$ cat src/rtl/memoria_cache_if.sv
// CPU <-> cache request/status bundle for memoria_cache.
// hit_count only exists when HIT_COUNT_EN is defined.
interface memoria_cache_if #(
    parameter int unsigned DATA_W  = 3,
    parameter int unsigned ADDR_W  = 5,
    parameter int unsigned INDEX_W = 2
);
    logic                      wren;
    logic [DATA_W-1:0]         data;
    logic [ADDR_W-1:0]         address;
    logic                      hit;
    logic                      valid;
    logic                      LRU;
    logic                      dirty;
    logic                      writeBack;
    logic [ADDR_W-INDEX_W-1:0] tag;
    logic [DATA_W-1:0]         dadoParaCPU;
`ifdef HIT_COUNT_EN
    logic [7:0]                hit_count;
`endif

    modport master (
        output wren, data, address,
        input  hit, valid, LRU, dirty, writeBack, tag, dadoParaCPU
`ifdef HIT_COUNT_EN
        , input hit_count
`endif
    );

    modport slave (
        input  wren, data, address,
        output hit, valid, LRU, dirty, writeBack, tag, dadoParaCPU
`ifdef HIT_COUNT_EN
        , output hit_count
`endif
    );
endinterface

$ cat src/rtl/memoria_cache.sv
// 2-way set-associative write-back/write-allocate cache over a 32x3 internal memory.
// Optional HIT_COUNT_EN adds an 8-bit wrapping LOOKUP-hit counter.
module memoria_cache #(
    parameter int unsigned DATA_W  = 3,
    parameter int unsigned ADDR_W  = 5,
    parameter int unsigned INDEX_W = 2
) (
    input logic             clock,
    input logic             reset,
    memoria_cache_if.slave  bus
);
    localparam int unsigned TagW  = ADDR_W - INDEX_W;
    localparam int unsigned Sets  = 1 << INDEX_W;
    localparam int unsigned Words = 1 << ADDR_W;

    typedef enum logic [1:0] {StLookup, StWriteback, StAllocate} state_e;

    state_e state_q, state_d;

    logic [DATA_W-1:0] line_data_q  [Sets][2];
    logic [TagW-1:0]   line_tag_q   [Sets][2];
    logic [1:0]        line_valid_q [Sets];
    logic [1:0]        line_dirty_q [Sets];
    logic [Sets-1:0]   lru_q;
    logic [DATA_W-1:0] mem_q        [Words];

    // Miss context survives WRITEBACK/ALLOCATE even if the CPU changes its request.
    logic [ADDR_W-1:0] req_addr_q;
    logic              victim_q;

    logic              hit_q, valid_q, lru_out_q, dirty_q, writeback_q;
    logic [TagW-1:0]   tag_q;
    logic [DATA_W-1:0] dout_q;

    logic [INDEX_W-1:0] index, a_idx;
    logic [TagW-1:0]    req_tag;
    logic [1:0]         match;
    logic               lookup_hit, hit_way, victim_way;

    assign index   = bus.address[INDEX_W-1:0];
    assign req_tag = bus.address[ADDR_W-1:INDEX_W];
    assign a_idx   = req_addr_q[INDEX_W-1:0];

    always_comb begin
        for (int w = 0; w < 2; w++) begin
            match[w] = line_valid_q[index][w] && (line_tag_q[index][w] == req_tag);
        end
        lookup_hit = |match;
        hit_way    = match[1];
        if (!line_valid_q[index][0])      victim_way = 1'b0;
        else if (!line_valid_q[index][1]) victim_way = 1'b1;
        else                              victim_way = lru_q[index];
    end

    always_comb begin
        state_d = state_q;
        unique case (state_q)
            StLookup: begin
                if (!lookup_hit) begin
                    state_d = (line_valid_q[index][victim_way] && line_dirty_q[index][victim_way])
                              ? StWriteback : StAllocate;
                end
            end
            StWriteback: state_d = StAllocate;
            StAllocate:  state_d = StLookup;
            default:     state_d = StLookup;
        endcase
    end

    always_ff @(posedge clock or posedge reset) begin
        if (reset) state_q <= StLookup;
        else       state_q <= state_d;
    end

    always_ff @(posedge clock or posedge reset) begin
        if (reset) begin
            for (int s = 0; s < Sets; s++) begin
                line_valid_q[s] <= '0;
                line_dirty_q[s] <= '0;
                for (int w = 0; w < 2; w++) begin
                    line_data_q[s][w] <= '0;
                    line_tag_q[s][w]  <= '0;
                end
            end
            for (int i = 0; i < Words; i++) mem_q[i] <= DATA_W'(i);
            lru_q       <= '0;
            req_addr_q  <= '0;
            victim_q    <= 1'b0;
            hit_q       <= 1'b0;
            valid_q     <= 1'b0;
            lru_out_q   <= 1'b0;
            dirty_q     <= 1'b0;
            writeback_q <= 1'b0;
            tag_q       <= '0;
            dout_q      <= '0;
        end else begin
            writeback_q <= 1'b0;
            unique case (state_q)
                StLookup: begin
                    if (lookup_hit) begin
                        hit_q         <= 1'b1;
                        lru_q[index]  <= ~hit_way;
                        lru_out_q     <= ~hit_way;
                        valid_q       <= 1'b1;
                        tag_q         <= req_tag;
                        if (bus.wren) begin
                            line_data_q[index][hit_way]  <= bus.data;
                            line_dirty_q[index][hit_way] <= 1'b1;
                            dout_q                       <= bus.data;
                            dirty_q                      <= 1'b1;
                        end else begin
                            dout_q  <= line_data_q[index][hit_way];
                            dirty_q <= line_dirty_q[index][hit_way];
                        end
                    end else begin
                        hit_q      <= 1'b0;
                        req_addr_q <= bus.address;
                        victim_q   <= victim_way;
                    end
                end
                StWriteback: begin
                    mem_q[{line_tag_q[a_idx][victim_q], a_idx}] <= line_data_q[a_idx][victim_q];
                    writeback_q <= 1'b1;
                end
                StAllocate: begin
                    line_data_q[a_idx][victim_q]  <= mem_q[req_addr_q];
                    line_tag_q[a_idx][victim_q]   <= req_addr_q[ADDR_W-1:INDEX_W];
                    line_valid_q[a_idx][victim_q] <= 1'b1;
                    line_dirty_q[a_idx][victim_q] <= 1'b0;
                    valid_q <= 1'b1;
                    dirty_q <= 1'b0;
                    tag_q   <= req_addr_q[ADDR_W-1:INDEX_W];
                end
                default: ;
            endcase
        end
    end

`ifdef HIT_COUNT_EN
    logic [7:0] hit_count_q;
    always_ff @(posedge clock or posedge reset) begin
        if (reset)                                hit_count_q <= '0;
        else if (state_q == StLookup && lookup_hit) hit_count_q <= hit_count_q + 8'd1;
    end
    assign bus.hit_count = hit_count_q;
`endif

    assign bus.hit         = hit_q;
    assign bus.valid       = valid_q;
    assign bus.LRU         = lru_out_q;
    assign bus.dirty       = dirty_q;
    assign bus.writeBack   = writeback_q;
    assign bus.tag         = tag_q;
    assign bus.dadoParaCPU = dout_q;
endmodule

$ cat src/flat_wrapper.sv
// flat-port wrapper written by rule: the top's interface ports become plain ports
module memoria_cache_flat 
#(
    parameter int unsigned DATA_W  = 3,
    parameter int unsigned ADDR_W  = 5,
    parameter int unsigned INDEX_W = 2
)
  (clock, reset, bus_wren, bus_data, bus_address, bus_hit, bus_valid, bus_LRU, bus_dirty, bus_writeBack, bus_tag, bus_dadoParaCPU);
  memoria_cache_if #(.DATA_W(DATA_W), .ADDR_W(ADDR_W), .INDEX_W(INDEX_W)) bus_i ();
  input logic clock;
  input logic reset;
  input wire logic [$bits(bus_i.wren)-1:0] bus_wren;
  input wire logic [$bits(bus_i.data)-1:0] bus_data;
  input wire logic [$bits(bus_i.address)-1:0] bus_address;
  output wire logic [$bits(bus_i.hit)-1:0] bus_hit;
  output wire logic [$bits(bus_i.valid)-1:0] bus_valid;
  output wire logic [$bits(bus_i.LRU)-1:0] bus_LRU;
  output wire logic [$bits(bus_i.dirty)-1:0] bus_dirty;
  output wire logic [$bits(bus_i.writeBack)-1:0] bus_writeBack;
  output wire logic [$bits(bus_i.tag)-1:0] bus_tag;
  output wire logic [$bits(bus_i.dadoParaCPU)-1:0] bus_dadoParaCPU;
  assign bus_i.wren = bus_wren;
  assign bus_i.data = bus_data;
  assign bus_i.address = bus_address;
  assign bus_hit = bus_i.hit;
  assign bus_valid = bus_i.valid;
  assign bus_LRU = bus_i.LRU;
  assign bus_dirty = bus_i.dirty;
  assign bus_writeBack = bus_i.writeBack;
  assign bus_tag = bus_i.tag;
  assign bus_dadoParaCPU = bus_i.dadoParaCPU;
  memoria_cache #(.DATA_W(DATA_W), .ADDR_W(ADDR_W), .INDEX_W(INDEX_W)) u_core (.clock(clock), .reset(reset), .bus(bus_i));
endmodule
$ cat config.mk
export PLATFORM = ihp-sg13g2
export DESIGN_NAME = memoria_cache_flat
export DESIGN_NICKNAME = d
export VERILOG_FILES = /design/src/rtl/memoria_cache_if.sv /design/src/rtl/memoria_cache.sv /design/src/flat_wrapper.sv
export SDC_FILE = /design/constraint.sdc
export NUM_CORES = 1
export LEC_CHECK = 0
export BUFFER_PORTS_ARGS = -buffer_cell sg13g2_buf_4
export CORE_UTILIZATION = 25
export DETAILED_ROUTE_END_ITERATION = 7
export PLACE_DENSITY = 0.38
export SYNTH_ARGS = -nofsm -noshare
export SYNTH_HDL_FRONTEND = slang
export SYNTH_SLANG_ARGS = --single-unit
$ cat constraint.sdc
create_clock -name clock -period 3.7 [get_ports clock]
set_input_delay 0.74 -clock clock [delete_from_list [all_inputs] [get_ports clock]]
set_output_delay 0.74 -clock clock [all_outputs]
set_load 0.01 [all_outputs]
==> flow_summary.ini, run 1 <==
[outcome]
status = complete, but fails checks
violations = max-fanout violations

[critical_path]
reg2reg_from = u_core.req_addr_q[1]
crit_path_start_kind = flop
slowest_delay_ns = 0.55
worstSetupStartpoint = u_core.req_addr_q[1]
critical_path_peak_fanout = 7
cp.required_ns = 3.96
cpLargestDelayFamily = simple AND/OR/NAND/NOR gates
crit_type = reg -> reg
cp_data_arrival_time_ns = 2.73
cp_common_cell = buf_1
slowest_stage = nand4_1
cp-end-kind = flop
crit_chain = buf_1 -> buf_1 -> mux4_1 -> a221oi_1 -> nand4_1 -> o21ai_1 -> mux2_1
critPathBufInv = 2

[floorplan]
ios = 22
die_h_um = 298
core_um2 = 68600
start_util = 0.253
die_area_um2 = 89100
nWellTaps = 0
die_x_um = 298
rows = 69

[grt]
grt_max_degree = 17
globalRouteOverflowTotal = 0
grt_pass1_wl_mm = 56.8
antenna_found_initial = 0
grt_pass1_vias = 7407
grt.total_usage = 0.0570

[pwr]
pwr-share-clk = 0.227
p_int_mw = 6.23
vdd_drop_max_mv = 5.89
power_density_nw_per_um2 = 452
leakagePower_nw = 3200
p_switching_mw = 2.42
p_sw_frac = 0.279
combinationalPowerShare = 0.307
power.share.sequential = 0.466

[placed_design]
placed_area_um2 = 17600
place.gp.congestion = 0.463
io_buffers = 21
hpwl_mm = 28.0

[routing]
wl_metal3_mm = 17.9
wl_metal2_mm = 19.8
drc = 0
first_iter_violations = 291
vias_per_cell = 6.86
drt-total-wl_mm = 37.9
routed-wl-metal4_um = 212
routedWlPerCell_um = 39.3
drt-pass1-iter-count = 4
route.vias.total = 6617
ant_nets = 0

[worst_hold_path]
worstHoldStart = u_core.mem_q[76]
hold_path_class = reg -> reg

[timing]
drv_slew = 0
worst_slew_pin_slew_ns = 0.684
tns_ns = 0
fanout_violations = 1
finalCriticalPeriod_ns = 2.48
fin_crit_sh = 0.670
whs_ns = 0.281
rsz0062_at_grt = false
hold_viol = 0
clock.fmax_ghz = 0.404
finClkSkew_ns = 0.00884
relSlewSlack = 0.727
setup_viol = 0

[synthesis]
synth.net_count = 878
syn-cell-area_um2 = 17400
synth.avg_cell_area_um2 = 20.0
synth_ff_type = dfrbpq_1
yosysWarnings = 1
ys_types = 35
ys_seq_area_frac = 0.517
synth_cells = 867
synth-seq-cells = 183

[cts]
cts_made_buffers = 49
cts_tree = done
htree_levels = 5
cts_num_sinks = 183
cts_max_path_buffers = 3
root_buffer = buf_8
cts_resized = 0
clk_latency_ns = 0.38
path_clk_slew_ns = 0.03
postCtsSetupBuffers = 0
cts_hold_repair.buffers = 0

[cells_and_area]
drive_gt1_frac = 0.114
num_antenna_cells = 0
area_growth_pct = 10.1
nets = 969
seqCellArea_um2 = 8960
fillers = 4566
final_area_um2 = 19100
multiInputGateArea_um2 = 7510

[run]
drv_cap = 0
placed cells by master, fill, tap and decap left out, types with 4 or more instances in the layout:
| cell type | instances |
|---|---|
| a21oi_1 | 75 |
| a22oi_1 | 10 |
| and2_1 | 13 |
| buf_1 | 81 |
| buf_16 | 16 |
| buf_4 | 21 |
| buf_8 | 33 |
| dfrbpq_1 | 183 |
| inv_1 | 41 |
| mux2_1 | 105 |
| mux4_1 | 43 |
| nand2_1 | 65 |
| nand2_2 | 5 |
| nand2b_1 | 17 |
| nand2b_2 | 6 |
| nand3_1 | 20 |
| nand4_1 | 8 |
| nor2_1 | 89 |
| nor2_2 | 17 |
| nor2b_1 | 17 |
| nor3_2 | 4 |
| o21ai_1 | 54 |
| or2_1 | 14 |
| xnor2_1 | 6 |
layout make-up:
type                            instances  area share
Inverter                               33     0.00949
Clock buffer                           49      0.0787
Sequential cell                       183       0.469
Timing Repair Buffer                  103      0.0472
Multi-Input combinational cell        588       0.393
Clock inverter                          9     0.00256
path summary, 6_finish.rpt:
kind                            slack, ns                     end  cells after the start
max in group asynchronous            2.20        u_core.mem_q[85]                      6
min in group asynchronous            0.62        u_core.mem_q[23]                      2
worst min-delay path                 0.28        u_core.mem_q[76]                      2
worst max-delay path                 1.22  u_core.line_data_q[10]                      7
worst min register to register       0.28        u_core.mem_q[76]                      2
worst max register to register       1.22  u_core.line_data_q[10]                      7
sequential cells by signal, indices dropped and copies added (netlist names), 3 cells and up:
signal                  cells
u_core.line_dirty_q         8
u_core.line_data_q         24
u_core.lru_q                4
u_core.line_valid_q         8
u_core.bus.dadoParaCPU      3
u_core.bus.tag              3
u_core.req_addr_q           5
u_core.mem_q               96
u_core.line_tag_q          24
kinds of logic after synthesis:
family | after synthesis | synth area share
buffers and inverters | 96 | 0.0506
DFF | 183 | 0.517
and+or+nand+nor | 290 | 0.146
muxes | 149 | 0.205
AOI/OAI and AO/OA | 143 | 0.0767
xor gates and xnor gates | 6 | 0.00502
synth_stat cells, drive strengths merged, types with 3 or more instances:
library cell  instances  area share
o21ai                54       0.028
a21oi                75       0.039
dfrbpq              183        0.52
inv                  33       0.010
nor2b                20       0.011
mux4                 43       0.094
or2                  14      0.0073
and2                 13      0.0068
xnor2                 6      0.0050
a22oi                10      0.0063
nand4                 8      0.0050
buf                  63       0.040
a21o                  3      0.0022
nand2                70       0.030
nor3                  7      0.0053
nand2b               23       0.014
mux2                106        0.11
nor4                  4      0.0038
nand3                20       0.010
nor2                106       0.048
per-layer routing:
| metal | vias up | global-route usage | share of wire |
|---|---|---|---|
| Metal1 | 3390 | - | - |
| Metal2 | 3191 | 0.132 | 0.52 |
| Metal3 | 36 | 0.0985 | 0.47 |
| Metal4 | 0 | 0.0000958 | 0.0056 |
| Metal5 | - | 0 | 0 |
stage by stage:
step / cells / worst slack (ns) / utilization / total power, mW
after global routing: 965 / 0.947 / 0.279 / 9.14
after global placement: 907 / 0.935 / 0.256 / 6.78
after floorplan: 867 / 1.17 / - / 5.98
after CTS: 965 / 1.18 / 0.279 / 8.74
after detailed placement: 907 / 0.875 / 0.256 / 6.76
final: 965 / 1.22 / 0.279 / 8.65
tightest hold or removal path, delay by kind of cell (launching register included):
kind	cells	cell delay [ns]
compound gates	1	0.04
flops	1	0.18
simple gates	1	0.04
power groups by stage:
stage                     combinational, mW  sequential [mW]  clock (mW)
after detailed placement               2.70             4.07           0
final                                  2.66             4.03        1.96
after global routing                   2.95             4.11        2.08
after global placement                 2.71             4.08           0
after CTS                              2.71             4.05        1.99
after floorplan                        2.04             3.93           0
(Power assumes the default switching activity.)
==> run 2: changes to the inputs <==
PLACE_DENSITY = 0.36   (was 0.38)
clock period = 2.45 ns   (was 3.7 ns; I/O delays follow)
==> run 2 against run 1 <==
The flow still finishes with violations (max-fanout violations). Core utilization grew 0.45 points. Clock skew shrank 0.00064 ns. Non-clock buffer count up 30. Register-to-register slack worse by 0.71 ns. Largest cell class unchanged. Sequential power is 52% higher. Power is 53% higher. Setup slack worse by 0.71 ns. Global-route usage up 0.094 points.
==> flow_summary.ini, run 2 (same netlist as run 1, synthesis figures left out) <==
[outcome]
status = complete, but fails checks
violations = max-fanout violations

[timing]
finClkSkew_ns = 0.00820
hold_viol = 0
worst_slew_pin_slew_ns = 0.508
relSlewSlack = 0.797
tns_ns = 0
fin_crit_sh = 0.792
drv_slew = 0
rsz0062_at_grt = false
finalCriticalPeriod_ns = 1.94
fanout_violations = 1
fin_ws_ns = 0.510
setup_viol = 0
clock.fmax_ghz = 0.516

[cts]
root_buffer = buf_8
htree_levels = 5
cts_num_sinks = 183
cts_made_buffers = 49
cts_tree = done
cts_resized = 0
clk_latency_ns = 0.38
postCtsSetupBuffers = 0
cts_max_path_buffers = 3
cts_hold_repair.buffers = 0
path_clk_slew_ns = 0.03

[worst_hold_path]
worstHoldStart = u_core.mem_q[78]
hold_path_class = reg -> reg

[floorplan]
ios = 22
die_x_um = 298
start_util = 0.253
die_h_um = 298
die_area_um2 = 89100
nWellTaps = 0
core_um2 = 68600
rows = 69

[pwr]
power_density_nw_per_um2 = 681
power.total_mw = 13.2
leakagePower_nw = 3180
vdd_drop_max_mv = 9.31

[critical_path]
crit_type = reg -> reg
slowest_stage = dfrbpq_1
cpLargestDelayFamily = buffers and inverters
cp-end-kind = flop
slowest_delay_ns = 0.35
crit_chain = buf_1 -> mux4_1 -> a221oi_1 -> nand4_1 -> buf_1 -> o21ai_1 -> mux2_1
reg2reg_from = u_core.req_addr_q[1]
critical_path_peak_fanout = 8
cp_data_arrival_time_ns = 2.20
cp.required_ns = 2.71
cp_common_cell = buf_1
crit_path_start_kind = flop
critPathBufInv = 2
worstSetupStartpoint = u_core.req_addr_q[1]

[cells_and_area]
area_growth_pct = 11.9
seqCellArea_um2 = 8960
final_cell_mix = 183 x dfrbpq_1, 105 x mux2_1, 98 x buf_1, 89 x nor2_1, 75 x a21oi_1
regMostFlops = u_core.mem_q
post-route-util = 0.283
num_antenna_cells = 0
multiInputGateArea_um2 = 7510
drive_gt1_frac = 0.124
final_common_cell = dfrbpq_1
nets = 999
largest_reg_flops = 96
reg_top3 = u_core.mem_q x96, u_core.line_data_q x24, u_core.line_tag_q x24
fillers = 4537

[routing]
drc = 0
route.vias.total = 6690
ant_nets = 0
routedWlPerCell_um = 38.9
wl_metal3_mm = 17.8
wl_metal2_mm = 20.6
first_iter_violations = 305
drt-total-wl_mm = 38.7
vias_per_cell = 6.72
routed-wl-metal4_um = 304
drt-pass1-iter-count = 4

[placed_design]
hpwl_mm = 29.1
io_buffers = 21
place_ws_ns = 0.185
place.gp.congestion = 0.466

[grt]
grt_max_degree = 17
antenna_found_initial = 0
grt_pass1_vias = 7386
grt.total_usage = 0.0580
globalRouteOverflowTotal = 0
grt_pass1_wl_mm = 57.4

[run]
drv_cap = 0
==> run 2: cell types whose count changed in the layout (fill, tap and decap cells not counted), sizes merged <==
cell | previous run | this run
buf | 152 | 182
==> run 2: power by group <==
| group | total, mW | switching (mW) | internal (mW) |
|---|---|---|---|
| clock network | 2.95 | 0.996 | 1.95 |
| registers | 6.12 | 0.511 | 5.61 |
| logic | 4.15 | 2.17 | 1.98 |
==> run 2: area by class of cell <==
type | instances | share of cell area
Multi-Input combinational cell | 588 | 0.387
Inverter | 33 | 0.00934
Sequential cell | 183 | 0.462
Timing Repair Buffer | 133 | 0.0625
Clock inverter | 9 | 0.00252
Clock buffer | 49 | 0.0774
==> run 2: metrics by stage <==
step                instances  area [µm²]  hold slack (ns)
CTS                       995       19400            0.286
global route              995       19400            0.293
detailed placement        937       17900            0.278
floorplan                 867       17400            0.262
finish                    995       19400            0.285
global placement          937       17900            0.273
==> run 2: tightest hold or removal path: cells and delay by family, from the launching register on <==
family / cells / cell delay, ns
AO/OA/AOI/OAI: 1 / 0.04
flip-flops: 1 / 0.18
AND/OR/NAND/NOR: 1 / 0.03
==> run 2: worst paths after layout <==
path,end,slack [ns],cells after the start
max,u_core.line_data_q[13],0.51,7
min,u_core.mem_q[78],0.29,2
max reg2reg,u_core.line_data_q[13],0.51,7
min reg2reg,u_core.mem_q[78],0.29,2
max in group asynchronous,u_core.bus.tag[2],1.38,5
min in group asynchronous,u_core.line_data_q[14],0.55,3
==> run 2: per-layer routing <==
layer / part of all wire / GRT usage
Metal2: 0.53 / 0.137
Metal3: 0.46 / 0.0982
Metal4: 0.0079 / 0
Metal5: 0 / 0
==> run 3: changes to the inputs <==
clock period = 1.8 ns   (was 2.45 ns; I/O delays follow)
==> run 3 against run 2 <==
The flow still finishes with violations (max-fanout violations). Clock power rose by 37%. Setup slack lost 0.33 ns. Core utilization is 1.9 points higher. Maximum frequency rose by 20%. Combinational power increased by 61%. Largest cell class unchanged.
==> flow_summary.ini, run 3 (same netlist as run 1, synthesis figures left out) <==
[outcome]
status = complete, but fails checks
violations = max-fanout violations

[critical_path]
crit_chain = mux4_1 -> xnor2_1 -> nand4_1 -> buf_2 -> buf_1 -> buf_4 -> nand3_1 -> o21ai_1 -> mux2_1
cp.required_ns = 2.06
critPathBufInv = 3
cp_data_arrival_time_ns = 1.88
crit_type = reg -> reg
slowest_delay_ns = 0.22
slowest_stage = mux4_1
cp-end-kind = flop
cpLargestDelayFamily = buffers and inverters
critical_path_peak_fanout = 8
crit_path_start_kind = flop

[timing]
rsz0062_at_grt = false
fin_crit_sh = 0.900
fin_ws_ns = 0.180
fanout_violations = 1
clock.fmax_ghz = 0.617
setup_viol = 0
finalCriticalPeriod_ns = 1.62
drv_slew = 0
worst_slew_pin_slew_ns = 0.452
hold_viol = 0
finClkSkew_ns = 0.00804
relSlewSlack = 0.820

[floorplan]
start_util = 0.253
rows = 69
nWellTaps = 0
die_area_um2 = 89100
ios = 22
core_um2 = 68600
die_h_um = 298
die_x_um = 298

[cells_and_area]
reg_top3 = u_core.mem_q x96, u_core.line_data_q x24, u_core.line_tag_q x24
final_common_cell = dfrbpq_1
drive_gt1_frac = 0.178
largest_reg_flops = 96
nets = 1094
area_growth_pct = 19.5
final_cell_mix = 181 x dfrbpq_1, 125 x buf_1, 105 x mux2_1, 88 x nor2_1, 75 x a21oi_1
regMostFlops = u_core.mem_q
final_cells = 1090
num_antenna_cells = 0

[pwr]
combinationalPowerShare = 0.351
leakagePower_nw = 3110
p_switching_mw = 5.24
p_sw_frac = 0.275
power.share.sequential = 0.437
pwr-share-clk = 0.212
power_density_nw_per_um2 = 919
p_int_mw = 13.8
vdd_drop_max_mv = 7.25

[worst_hold_path]
hold_path_class = in -> reg

[cts]
path_clk_slew_ns = 0.03
cts_hold_repair.buffers = 0
postCtsSetupBuffers = 0
cts_tree = done
cts_num_sinks = 183
cts_resized = 1
clk_latency_ns = 0.38
htree_levels = 5
root_buffer = buf_8
cts_made_buffers = 49
cts_max_path_buffers = 3

[grt]
grt.total_usage = 0.0603
antenna_found_initial = 0
grt_max_degree = 17
globalRouteOverflowTotal = 0
grt_pass1_wl_mm = 59.2
grt_pass1_vias = 7787

[placed_design]
post-place-cells = 1032
place_ws_ns = -0.159
hpwl_mm = 30.4
io_buffers = 21
place.gp.congestion = 0.466

[routing]
route.vias.total = 7048
drt-pass1-iter-count = 4
drt-total-wl_mm = 40.2
wl_metal3_mm = 18.8
drc = 0
first_iter_violations = 209
top_layer = Metal4
routedWlPerCell_um = 36.9
routed-wl-metal4_um = 436
ant_nets = 0
wl_metal2_mm = 21.0
vias_per_cell = 6.47

[run]
drv_cap = 0
run 3: changes by cell type in the layout (fill, tap and decap cells not counted), moves of 2 or more:
cell	before	now
dfrbpq_1	183	181
buf_4	26	35
dfrbpq_2	0	2
buf_8	36	59
buf_2	6	39
buf_16	16	19
buf_1	98	125
run 3: layout make-up:
class                   instances  area, µm²
fillers                      4526      47900
clock inverters                 9       49.0
inverters                      33        185
clock buffers                  49       1500
multi-input cells             588       7520
repair buffers                228       2520
flip-flops and latches        183       8970
run 3: power groups by stage:
stage          clock (mW)  combinational [mW]  sequential (mW)
2_1_floorplan           0                4.20             8.07
3_3_place_gp            0                6.82             8.42
3_5_place_dp            0                6.79             8.39
4_1_cts              4.10                6.82             8.35
5_1_grt              4.27                7.34             8.47
6_report             4.04                6.69             8.33
run 3: path summary, 6_finish.rpt:
path	end	slack, ns	depth (start not counted)	startpoint
min	u_core.req_addr_q[3]	0.20	2	bus_address[3]
max in group asynchronous	u_core.bus.hit	1.02	5	reset
max	u_core.line_data_q[15]	0.18	9	u_core.line_tag_q[0]
max reg2reg	u_core.line_data_q[15]	0.18	9	u_core.line_tag_q[0]
min in group asynchronous	u_core.mem_q[2]	0.24	2	reset
min reg2reg	u_core.mem_q[79]	0.28	2	u_core.mem_q[79]
run 3: metrics by stage:
| stage | TNS, ns | hold WS [ns] | instance area (µm²) | util | total power, mW |
|---|---|---|---|---|---|
| after floorplan | 0 | 0.262 | 17400 | - | 12.3 |
| after global placement | -4.03 | 0.271 | 19200 | 0.280 | 15.2 |
| after detailed placement | -3.87 | 0.277 | 19200 | 0.280 | 15.2 |
| after CTS | 0 | 0.174 | 20700 | 0.302 | 19.3 |
| after global routing | 0 | 0.162 | 20700 | 0.302 | 20.1 |
| final | 0 | 0.198 | 20700 | 0.302 | 19.1 |
run 3: per-layer routing:
metal,up-vias,global-route usage
Metal1,3662,-
Metal2,3327,0.140
Metal3,59,0.104
Metal4,0,0.000335
Metal5,-,0
run 3: worst reg2reg max path: stages, from the launching register on:
cell and delay (ns):
dfrbpq_1 0.20, mux4_1 0.22, xnor2_1 0.12, nand4_1 0.06, buf_2 0.09, buf_1 0.18, buf_4 0.18, nand3_1 0.19
o21ai_1 0.15, mux2_1 0.12
